===== src/rtl/fim_dpram_rd_arb.sv =====
// rtl/fim_dpram_rd_arb.sv - round-robin read arbiter in front of a shared dual-port RAM read port
//
// Purpose: grants one of N_REQ read requesters per cycle onto the RAM read
// port and routes the returning data back to the requester that issued it.
// Responses come back in issue order; there is no response backpressure.
//
// Ports:
//   clk, rst_n          clock, asynchronous active-low reset
//   req_valid/req_addr  per-requester read request and address slice
//   req_ready           one-hot grant (combinational)
//   ram_r_req/address   read strobe and address to the RAM
//   ram_r_data/valid    read data and valid from the RAM
//   rsp_valid/rsp_data  one-hot return strobe and shared return data
//   err_seq             sticky flag: RAM valid disagreed with issued reads
`timescale 1ns/1ps
module fim_dpram_rd_arb #(
  parameter int N_REQ      = 4,
  parameter int DATA_WIDTH = 32,
  parameter int DEPTH_LOG2 = 5,
  parameter int RD_LATENCY = 1
) (
  input  logic                        clk,
  input  logic                        rst_n,
  input  logic [N_REQ-1:0]            req_valid,
  input  logic [N_REQ*DEPTH_LOG2-1:0] req_addr,
  output logic [N_REQ-1:0]            req_ready,
  output logic                        ram_r_req,
  output logic [DEPTH_LOG2-1:0]       ram_r_address,
  input  logic [DATA_WIDTH-1:0]       ram_r_data,
  input  logic                        ram_r_valid,
  output logic [N_REQ-1:0]            rsp_valid,
  output logic [DATA_WIDTH-1:0]       rsp_data,
  output logic                        err_seq
);

  localparam int ID_W   = (N_REQ > 1) ? $clog2(N_REQ) : 1;
  localparam int MASK_W = $clog2(RD_LATENCY + 1);

  logic [ID_W-1:0]      rr_ptr;
  logic [ID_W-1:0]      gnt_idx;
  logic                 gnt_any;
  logic [2*N_REQ-1:0]   req_dbl;
  logic [N_REQ-1:0]     req_rot;
  logic [ID_W:0]        idx_sum;

  logic                 pipe_v  [RD_LATENCY];
  logic [ID_W-1:0]      pipe_id [RD_LATENCY];
  logic [MASK_W-1:0]    mask_cnt;

  // Rotate the request vector so that bit 0 is the requester at rr_ptr;
  // the first set bit of the rotated vector, offset back by rr_ptr, wins.
  always_comb begin
    req_dbl = {req_valid, req_valid} >> rr_ptr;
    req_rot = req_dbl[N_REQ-1:0];
    gnt_any = 1'b0;
    gnt_idx = '0;
    idx_sum = '0;
    for (int k = 0; k < N_REQ; k++) begin
      if (!gnt_any && req_rot[k]) begin
        gnt_any = 1'b1;
        idx_sum = {1'b0, rr_ptr} + (ID_W+1)'(k);
        if (idx_sum >= (ID_W+1)'(N_REQ)) begin
          idx_sum = idx_sum - (ID_W+1)'(N_REQ);
        end
        gnt_idx = idx_sum[ID_W-1:0];
      end
    end
  end

  // The RAM strobe is a pure function of the requests, even during reset;
  // only the handshake back to the requesters is suppressed.
  assign ram_r_req = |req_valid;
  assign rsp_data  = ram_r_data;

  always_comb begin
    ram_r_address = '0;
    req_ready     = '0;
    rsp_valid     = '0;
    for (int i = 0; i < N_REQ; i++) begin
      if (gnt_any && gnt_idx == ID_W'(i)) begin
        ram_r_address = req_addr[i*DEPTH_LOG2 +: DEPTH_LOG2];
        req_ready[i]  = rst_n;
      end
      if (pipe_v[RD_LATENCY-1] && pipe_id[RD_LATENCY-1] == ID_W'(i)) begin
        rsp_valid[i] = rst_n & ram_r_valid;
      end
    end
  end

  always_ff @(posedge clk or negedge rst_n) begin
    if (!rst_n) begin
      rr_ptr   <= '0;
      mask_cnt <= MASK_W'(RD_LATENCY);
      err_seq  <= 1'b0;
      for (int i = 0; i < RD_LATENCY; i++) begin
        pipe_v[i]  <= 1'b0;
        pipe_id[i] <= '0;
      end
    end else begin
      if (gnt_any) begin
        rr_ptr <= (gnt_idx == ID_W'(N_REQ-1)) ? '0 : gnt_idx + 1'b1;
      end
      pipe_v[0]  <= gnt_any;
      pipe_id[0] <= gnt_idx;
      for (int i = 1; i < RD_LATENCY; i++) begin
        pipe_v[i]  <= pipe_v[i-1];
        pipe_id[i] <= pipe_id[i-1];
      end
      // The RAM output pipeline is not reset, so whatever it held when
      // reset released must drain before its valid can be trusted.
      if (mask_cnt != '0) begin
        mask_cnt <= mask_cnt - 1'b1;
      end else if (ram_r_valid != pipe_v[RD_LATENCY-1]) begin
        err_seq <= 1'b1;
      end
    end
  end

endmodule


===== config.mk =====
export PLATFORM = asap7
export DESIGN_NAME = fim_dpram_rd_arb
export DESIGN_NICKNAME = d
export VERILOG_FILES = /design/src/rtl/fim_dpram_rd_arb.sv
export SDC_FILE = /design/constraint.sdc
export NUM_CORES = 1
export LEC_CHECK = 0
export ABC_AREA = 1
export BUFFER_PORTS_ARGS = -buffer_cell BUFx2_ASAP7_75t_R
export CAP_MARGIN = 25
export CORE_ASPECT_RATIO = 0.7
export CORE_MARGIN = 1
export CORE_UTILIZATION = 44
export CORNER = BC
export CTS_CLUSTER_SIZE = 24
export DETAILED_ROUTE_END_ITERATION = 10
export PLACE_DENSITY_LB_ADDON = 0.1
export SYNTH_ARGS = -nofsm -noshare
export SYNTH_HDL_FRONTEND = slang
export SYNTH_SLANG_ARGS = --single-unit

===== constraint.sdc =====
# times in ps, capacitances in fF
create_clock -name clk -period 400 [get_ports clk]
set_input_delay 80 -clock clk [delete_from_list [all_inputs] [get_ports clk]]
set_output_delay 80 -clock clk [all_outputs]
set_load 5 [all_outputs]

==> results of run 1 <==
[flip-flops by register name, summed over array words and instances, names as in the netlist]
name / cells
mask_cnt: 1
pipe_v: 1
pipe_id: 2
err_seq: 1
rr_ptr: 2
[cells by family after synthesis]
kind of cell	Yosys count	share of synthesized area
buffers and inverters	70	0.2360
and+or+nand+nor	83	0.4557
AOI/OAI and AO/OA	26	0.1519
xor gates and xnor gates	2	0.01638
other	2	0.004468
DFF	7	0.1355
[worst register-to-register path, stage delays in order (launching register included)]
cell         delay (ps)
DFFASRHQNx1          39
BUFx3                33
NAND2x1              29
NAND2x1              20
NOR2x2               14
NAND2x2              12
NOR2x2               11
OAI21x1              23
OAI21x1              32
INVx4                18
OR3x2                15
[layout by cell type, fill, tap and decap left out]
master,instances
AND2x2,2
AND3x1,5
AND5x1,4
AO21x1,2
AOI21x1,8
BUFx2,45
BUFx3,2
DFFASRHQNx1,7
INVx1,31
INVx2,2
INVx4,1
INVx6,1
NAND2x1,16
NAND2x2,9
NAND3x1,2
NOR2x1,31
NOR2x2,6
NOR3x1,7
OAI21x1,16
OR3x2,1
TIEHIx1,7
TIELOx1,1
XNOR2x2,1
XOR2x2,1
[through the flow]
stage | cells | hold slack, ps | instance area, um2 | utilization | setup WS, ps
floorplan | 196 | 38.81 | 19.84 | - | 63.87
global placement | 244 | 39.44 | 21.23 | 0.4952 | 36.78
detailed placement | 244 | 40.54 | 21.23 | 0.4952 | 35.87
CTS | 248 | 40.72 | 21.52 | 0.5020 | 24.28
global route | 248 | 42.17 | 21.52 | 0.5020 | 10.33
finish | 248 | 40.33 | 21.52 | 0.5020 | 23.27
[layout make-up]
cell class	instances	share of cell area
Timing Repair Buffer	43	0.1470
Clock buffer	4	0.01355
Tap cell	40	0.05420
Tie cell	8	0.01626
Inverter	35	0.07791
Sequential cell	7	0.1233
Multi-Input combinational cell	111	0.5677
[layer usage]
metal	GRT usage	share of wire
M2	0.1335	0.39
M7	0	0
M6	0	0
M5	0.03754	0.094
M3	0.1037	0.41
M4	0.02426	0.10
[path summary, 6_finish.rpt]
check	startpoint	endpoint	cells after the start
worst max-delay path	rr_ptr[0]	ram_r_address[4]	12
worst min-delay path	mask_cnt	err_seq	1
worst max register to register	rr_ptr[0]	rr_ptr[1]	10
worst min register to register	mask_cnt	err_seq	1
max in group asynchronous	rst_n	mask_cnt	1
min in group asynchronous	rst_n	err_seq	1
==> qor.csv, run 1 <==
stage,metric,value,unit
grt,Total GRT Usage,0.06028,
route,WL M4,37,um
cts,"CTS clk-pin slew, worst paths",11,ps
floorplan,IO Pins,106,
floorplan,Rows,20,
layout,area of the multi-input gates,12.22,um2
worst_hold_path,hold crit path type,reg -> reg,
floorplan,die extent in x,9.973,um
sta,Final Max Slew Viols,0,
route,post-route ant nets,0,
setup_path,"most used cell, CP",OAI21x1,
setup_path,Setup Crit Path Kind,reg -> out,
route,wire per inst,1.464,um
yosys,async set-or-reset flop fraction in the synthesized netlist,1.000,
yosys,Main synth FF type,DFFASRHQNx1,
layout,# diodes,0,
sta,measured slew at the worst slew-check pin,66.63,ps
yosys,commonest cells in the netlist,"32 x BUFx2, 31 x INVx1, 31 x NOR2x1",
setup_path,CP Cell Sequence,BUFx3 -> NAND2x1 -> NAND2x1 -> NOR2x2 -> NAND2x2 -> NOR2x2 -> OAI21x1 -> OAI21x1 -> NOR2x1 -> NOR2x1 -> OAI21x1 -> BUFx2,
route,DRC,0,
yosys,area share of the largest cell type after synthesis,0.1385,
setup_path,CP Buf/Inv Count,2,
yosys,Synth Instances,190,
yosys,syn avg cell area,0.1031,um2
grt,first-pass GRT wire length,596,um
setup_path,Critical Path AT,297,ps
setup_path,Crit path required time,320,ps
cts,Inserted Clock Buffers,3,
cts,clock latency on the worst-skew pair,27,ps
placement,PortBufs,41,
sta,max-slew headroom at the worst pin,0.7918,
sta,setup TNS,0,ps
setup_path,Crit. End Element,output pin,
floorplan,Core Footprint,42.87,um2
yosys,Unique masters post-synth,25,
floorplan,Starting Density,0.4568,
setup_path,slowest stage cell on the critical path,DFFASRHQNx1,
sta,clk_skew,0.9136,ps
cts,Setup Buffers After CTS,0,
route,initial DRC count,5,
route,Routed WL,363,um
sta,final hold violations,0,
placement,DPL Wire Length,327.4,um
yosys,Seq cells post-synth,7,
cts,CTS resizes,0,
floorplan,DIE AREA,75.61,um2
yosys,"Seq/Total Area, Yosys",0.1355,
setup_path,Max stage delay on crit path,39,ps
yosys,largest area contributor in the netlist,NOR2x1,
route,Vias,1457,
placement,Routability Congestion,0.5027,
sta,final worst-path cycle share,0.9418,
floorplan,Die Y,7.581,um
route,M2 wire length,141,um
flow_run,Max-Cap Viols,0,
cts,TritonCTS clock tree,built,
layout,Layout Nets,268,
setup_path,Top Family by Delay on Critical Path,simple AND/OR/NAND/NOR gates,
sta,Fmax,2654,MHz
layout,ratio of cells with drive above 1 in the final layout,0.3413,
grt,vias in the first global route,1415,
yosys,synth top area cells,"NOR2x1 14%, DFFASRHQNx1 14%, BUFx2 12%, OAI21x1 9.5%, NAND2x1 7.1%",
sta,final setup vio count,0,
cts,CTS Buffer Depth,2,
route,drt pass-1 iters,2,
route,DR vias/cell,5.875,
sta,clock period minus worst slack,376.7,ps
setup_path,Reg2Reg Setup Slack,141,ps
grt,"Remaining Overflow, GRT",0,
yosys,Netlist Area Pre-Place,19.58,um2
setup_path,crit-path max FO,17,
outcome,status,finished clean,
cts,"Hold-fix buffers, CTS",0,
setup_path,Startpoint Class,flop,
cts,Root Buffer,BUFx2,
sta,RSZ-0062 raised after global routing,no,
layout,storage element area,2.654,um2
layout,fillers,252,
cts,H-tree levels,1,
yosys,"count leader, synth",BUFx2,
layout,area growth from synthesis to layout,9.903,%
yosys,Yosys warnings,1,
route,M3 routed WL,149,um
grt,largest net degree at the start of global routing,18,
cts,clock sink count,7,
Power of run 1 is left out: the tool's default activity adds up to more than one toggle a clock period on the data nets, which glitch-free logic cannot reach.
==> run 2: changes to the inputs <==
- CELL_PAD_IN_SITES_DETAIL_PLACEMENT: not set -> 1
- CELL_PAD_IN_SITES_GLOBAL_PLACEMENT: not set -> 2
- CORE_UTILIZATION: 44 -> 23
==> run 2 against run 1 <==
Net effect:
- worst hold slack about the same
- non-clock buffer count increased by 1
- register-to-register slack improved by 5 ps
- die area increased by 67%
- critical path type unchanged
- largest cell class unchanged
==> qor.csv, run 2 (synthesized netlist as in run 1, its figures left out) <==
stage,metric,value,unit,change
route,wire per inst,1.589,um,was 1.464 um
placement,Routability Congestion,0.5367,,was 0.5027
sta,Final Max Slew Viols,0,,unchanged
setup_path,worst setup path start,rr_ptr[0],,unchanged
grt,largest net degree at the start of global routing,18,,unchanged
grt,M2 usage,0.1019,,was 0.1335
worst_hold_path,hold path startpoint,mask_cnt,,unchanged
grt,M3 GRT Util,0.07180,,was 0.1037
grt,grt peak-use layer,M2,,unchanged
layout,# diodes,0,,unchanged
grt,Total GRT Usage,0.04258,,was 0.06028
placement,PortBufs,41,,unchanged
sta,max-slew headroom at the worst pin,0.7887,,was 0.7918
sta,RSZ-0062 raised after global routing,no,,unchanged
grt,first-pass GRT wire length,706,um,was 596 um
setup_path,Worst path depth,13,,was 12
setup_path,Crit. End Element,output pin,,unchanged
sta,setup TNS,0,ps,unchanged
setup_path,CP Cell Sequence,BUFx3 -> INVx6 -> NAND2x1 -> NAND2x1 -> NAND2x2 -> NOR2x1 -> NAND2x1 -> OAI21x1 -> NOR2x1 -> NOR3x1 -> NOR2x1 -> OAI21x1 -> BUFx2,,was BUFx3 -> NAND2x1 -> NAND2x1 -> NOR2x2 -> NAND2x2 -> NOR2x2 -> OAI21x1 -> OAI21x1 -> NOR2x1 -> NOR2x1 -> OAI21x1 -> BUFx2
layout,storage element area,2.654,um2,unchanged
layout,ratio of cells with drive above 1 in the final layout,0.3445,,was 0.3413
setup_path,r2r worst-path depth,10,,unchanged
layout,area growth from synthesis to layout,13.18,%,was 9.903%
route,DR vias/cell,5.374,,was 5.875
worst_hold_path,hold crit path type,reg -> reg,,unchanged
setup_path,Setup Crit Path Kind,reg -> out,,unchanged
placement,DPL Wire Length,379.5,um,was 327.4 um
floorplan,Starting Density,0.2363,,was 0.4568
cts,"CTS clk-pin slew, worst paths",9,ps,was 11 ps
cts,"Hold-fix buffers, CTS",0,,unchanged
grt,"Remaining Overflow, GRT",0,,unchanged
setup_path,reg2reg end,rr_ptr[1],,unchanged
cts,CTS resizes,0,,unchanged
layout,most frequent cells in the layout,"42 x BUFx2, 31 x INVx1, 31 x NOR2x1",,"was 45 x BUFx2, 31 x INVx1, 31 x NOR2x1"
setup_path,Critical Path AT,298,ps,was 297 ps
floorplan,die extent in x,13.03,um,was 9.973 um
route,initial DRC count,15,,was 5
route,Vias,1424,,was 1457
setup_path,Max stage delay on crit path,38,ps,was 39 ps
setup_path,Top Family by Delay on Critical Path,simple AND/OR/NAND/NOR gates,,unchanged
sta,final worst-path cycle share,0.9442,,was 0.9418
grt,GR Layer Usage M4,0.01248,,was 0.02426
sta,measured slew at the worst slew-check pin,67.62,ps,was 66.63 ps
flow_run,Max-Cap Viols,0,,unchanged
sta,clock period minus worst slack,377.7,ps,was 376.7 ps
cts,Inserted Clock Buffers,3,,unchanged
cts,CTS Buffer Depth,2,,unchanged
route,post-route ant nets,0,,unchanged
layout,"most common cell after layout, fill and taps aside",BUFx2,,unchanged
layout,area of the multi-input gates,12.22,um2,unchanged
setup_path,Startpoint Class,flop,,unchanged
layout,fillers,484,,was 252
setup_path,Crit path required time,320,ps,about the same
cts,TritonCTS clock tree,built,,unchanged
setup_path,Reg2Reg Setup Slack,147,ps,was 141 ps
floorplan,Core Footprint,82.87,um2,was 42.87 um2
cts,H-tree levels,1,,unchanged
cts,clock latency on the worst-skew pair,34,ps,was 27 ps
cts,clock sink count,7,,unchanged
route,DRC,0,,unchanged
outcome,status,finished clean,,unchanged
sta,Fmax,2648,MHz,was 2654 MHz
route,Routed WL,421,um,was 363 um
sta,final hold violations,0,,unchanged
layout,Layout Nets,269,,was 268
sta,final setup vio count,0,,unchanged
cts,Root Buffer,BUFx4,,was BUFx2
floorplan,Die Y,9.720,um,was 7.581 um
setup_path,crit-path max FO,17,,unchanged
setup_path,slowest stage cell on the critical path,DFFASRHQNx1,,unchanged
floorplan,Rows,28,,was 20
route,drt pass-1 iters,3,,was 2
setup_path,CP Buf/Inv Count,3,,was 2
cts,Setup Buffers After CTS,0,,unchanged
layout,Largest regs,"pipe_id (2), rr_ptr (2)",,unchanged
setup_path,Setup crit end,ram_r_address[4],,unchanged
floorplan,DIE AREA,126.6,um2,was 75.61 um2
floorplan,IO Pins,106,,unchanged
setup_path,worst r2r src,rr_ptr[0],,unchanged
grt,vias in the first global route,1489,,was 1415
sta,clk_skew,0.6995,ps,was 0.9136 ps
## run 2: changes by cell type in the layout (fill, tap and decap cells not counted)
cell,previous run,this run
BUFx2,45,42
BUFx3,2,3
BUFx4,0,3
## run 2: worst min-delay path by stage
stage | depth (start not counted) | to
2_1_floorplan | 1 | err_seq
4_1_cts | 1 | err_seq
3_5_place_dp | 1 | err_seq
5_1_grt | 1 | err_seq
6_report | 1 | err_seq
3_3_place_gp | 1 | err_seq
## run 2: metal layers
metal	share of wire	vias to the layer above	routed length [um]
M1	-	580	-
M2	0.43	697	181
M3	0.41	75	174
M4	0.067	68	28
M5	0.086	4	36
M6	0	0	0
M7	0	-	0
## run 2: layout make-up
class / count / share of cell area
Clock buffer: 4 / 0.01711
Tap cell: 56 / 0.07368
Sequential cell: 7 / 0.1197
Timing Repair Buffer: 44 / 0.1467
Multi-Input combinational cell: 111 / 0.5513
Tie cell: 8 / 0.01579
Inverter: 35 / 0.07566
## run 2: through the flow
stage               std cells    util  hold slack, ps  instance area, um2  worst slack [ps]
detailed placement        261  0.2628           40.80               21.78             35.24
floorplan                 196       -           38.81               19.84             63.87
CTS                       265  0.2674           41.10               22.16             20.13
global placement          261  0.2628           39.89               21.78             36.24
finish                    265  0.2674           40.37               22.16             22.31
global route              265  0.2674           41.17               22.16             6.842
Power of run 2 is left out for the same reason.
==> run 3: changes to the inputs <==
- PLACE_DENSITY_LB_ADDON: 0.1 -> 0.05
==> run 3 against run 2 <==
Net effect:
- global-route usage barely moved
- first-iteration DRC count fell by 47%
- clock skew rose by 0.071 ps
- fmax fell by 0.92%
- final area rose by 0.66%
- wire length rose by 2.9%
- via count fell by 1.3%
- critical path type unchanged
- largest cell class unchanged
==> qor.csv, run 3 (synthesized netlist as in run 1, its figures left out) <==
stage,metric,value,unit,change
layout,storage element area,2.654,um2,unchanged
sta,setup TNS,0,ps,unchanged
sta,max-slew headroom at the worst pin,0.7836,,was 0.7887
grt,vias in the first global route,1513,,was 1489
floorplan,die extent in x,13.03,um,unchanged
cts,TritonCTS clock tree,built,,unchanged
placement,DPL Wire Length,398.7,um,was 379.5 um
worst_hold_path,Hold EP,err_seq,,unchanged
setup_path,Setup Crit Path Kind,reg -> out,,unchanged
floorplan,Starting Density,0.2363,,unchanged
setup_path,Crit. End Element,output pin,,unchanged
route,Routed WL,433,um,was 421 um
outcome,status,finished clean,,unchanged
sta,RSZ-0062 raised after global routing,no,,unchanged
layout,"most common cell after layout, fill and taps aside",BUFx2,,unchanged
worst_hold_path,Hold Path Depth,1,,unchanged
setup_path,worst r2r src,rr_ptr[0],,unchanged
cts,CTS Buffer Depth,2,,unchanged
floorplan,IO Pins,106,,unchanged
sta,final setup vio count,0,,unchanged
floorplan,Core Footprint,82.87,um2,unchanged
cts,"Hold-fix buffers, CTS",0,,unchanged
sta,clock period minus worst slack,381.2,ps,was 377.7 ps
route,DR vias/cell,5.286,,was 5.374
worst_hold_path,hold path startpoint,mask_cnt,,unchanged
grt,"Remaining Overflow, GRT",0,,unchanged
setup_path,reg2reg end,rr_ptr[1],,unchanged
worst_hold_path,hold crit path type,reg -> reg,,unchanged
sta,final hold violations,0,,unchanged
layout,fillers,489,,was 484
grt,first-pass GRT wire length,699,um,was 706 um
layout,Largest regs,"pipe_id (2), rr_ptr (2)",,unchanged
cts,CTS resizes,0,,unchanged
cts,Setup Buffers After CTS,0,,unchanged
route,DRC,0,,unchanged
cts,Inserted Clock Buffers,3,,unchanged
sta,Fmax,2623,MHz,was 2648 MHz
cts,"CTS clk-pin slew, worst paths",9,ps,about the same
cts,Root Buffer,BUFx4,,unchanged
route,wire per inst,1.628,um,was 1.589 um
grt,Total GRT Usage,0.04225,,was 0.04258
layout,ratio of cells with drive above 1 in the final layout,0.3476,,was 0.3445
setup_path,Critical Path AT,301,ps,was 298 ps
cts,clock sink count,7,,unchanged
layout,area of the multi-input gates,12.22,um2,unchanged
floorplan,DIE AREA,126.6,um2,unchanged
floorplan,Rows,28,,unchanged
floorplan,Die Y,9.720,um,unchanged
cts,H-tree levels,1,,unchanged
layout,area growth from synthesis to layout,13.92,%,was 13.18%
layout,Layout Nets,270,,was 269
cts,clock latency on the worst-skew pair,34,ps,about the same
setup_path,crit-path max FO,17,,unchanged
layout,# diodes,0,,unchanged
flow_run,Max-Cap Viols,0,,unchanged
setup_path,Startpoint Class,flop,,unchanged
placement,PortBufs,41,,unchanged
grt,largest net degree at the start of global routing,18,,unchanged
route,Vias,1406,,was 1424
setup_path,r2r worst-path depth,11,,was 10
route,post-route ant nets,0,,unchanged
sta,Final Max Slew Viols,0,,unchanged
setup_path,Reg2Reg Setup Slack,147,ps,about the same
route,initial DRC count,8,,was 15
layout,most frequent cells in the layout,"42 x BUFx2, 31 x INVx1, 31 x NOR2x1",,unchanged
sta,clk_skew,0.7707,ps,was 0.6995 ps
sta,final worst-path cycle share,0.9530,,was 0.9442
setup_path,Crit path required time,320,ps,about the same
sta,measured slew at the worst slew-check pin,69.26,ps,was 67.62 ps
route,drt pass-1 iters,2,,was 3
placement,Routability Congestion,0.5385,,was 0.5367
-- run 3: cell types whose count changed in the layout (fill, tap and decap cells not counted), sizes merged --
cell,before,now
BUF,48,49
-- run 3: routing by layer --
layer	global-route usage	vias up	routed length, um
M4	0.01280	78	30
M2	0.1020	674	195
M1	-	582	-
M5	0.02330	8	38
M6	0.003155	0	2
M3	0.06893	64	165
M7	0	-	0
-- run 3: worst max-delay path, cell delays in order, from the launching register on --
cell         delay [ps]
DFFASRHQNx1          38
BUFx3                32
NAND2x1              22
NAND2x1              20
NOR2x2               14
NAND2x2              12
NOR2x2               11
OAI21x1              22
BUFx3                24
NOR3x1               16
NOR2x1               13
OAI21x1               9
BUFx2                20
-- run 3: worst max-delay path by stage --
stage / startpoint / endpoint / slack, ps / depth (start not counted)
floorplan: req_valid[1] / ram_r_address[0] / 64 / 11
global placement: req_valid[1] / ram_r_address[0] / 31 / 13
detailed placement: req_valid[1] / ram_r_address[3] / 31 / 13
CTS: rr_ptr[0] / ram_r_address[4] / 14 / 13
global route: rr_ptr[0] / ram_r_address[3] / 6 / 13
finish: rr_ptr[0] / ram_r_address[3] / 19 / 12
-- run 3: through the flow --
stage               cells  hold slack (ps)  worst slack (ps)  area (um2)    util
global placement      261            39.99             30.81       21.78  0.2628
detailed placement    261            40.76             31.01       21.78  0.2628
finish                266            40.43             18.82       22.31  0.2692
floorplan             196            38.81             63.87       19.84       -
global route          266            42.44             6.042       22.31  0.2692
CTS                   265            41.25             13.69       22.16  0.2674
-- run 3: final cells by class --
class / instances / area share
clock buffers: 4 / 0.01699
flip-flops and latches: 7 / 0.1190
repair buffers: 45 / 0.1523
tie cells: 8 / 0.01569
well taps: 56 / 0.07320
inverters: 35 / 0.07516
multi-input cells: 111 / 0.5477
Power of run 3 is left out for the same reason.
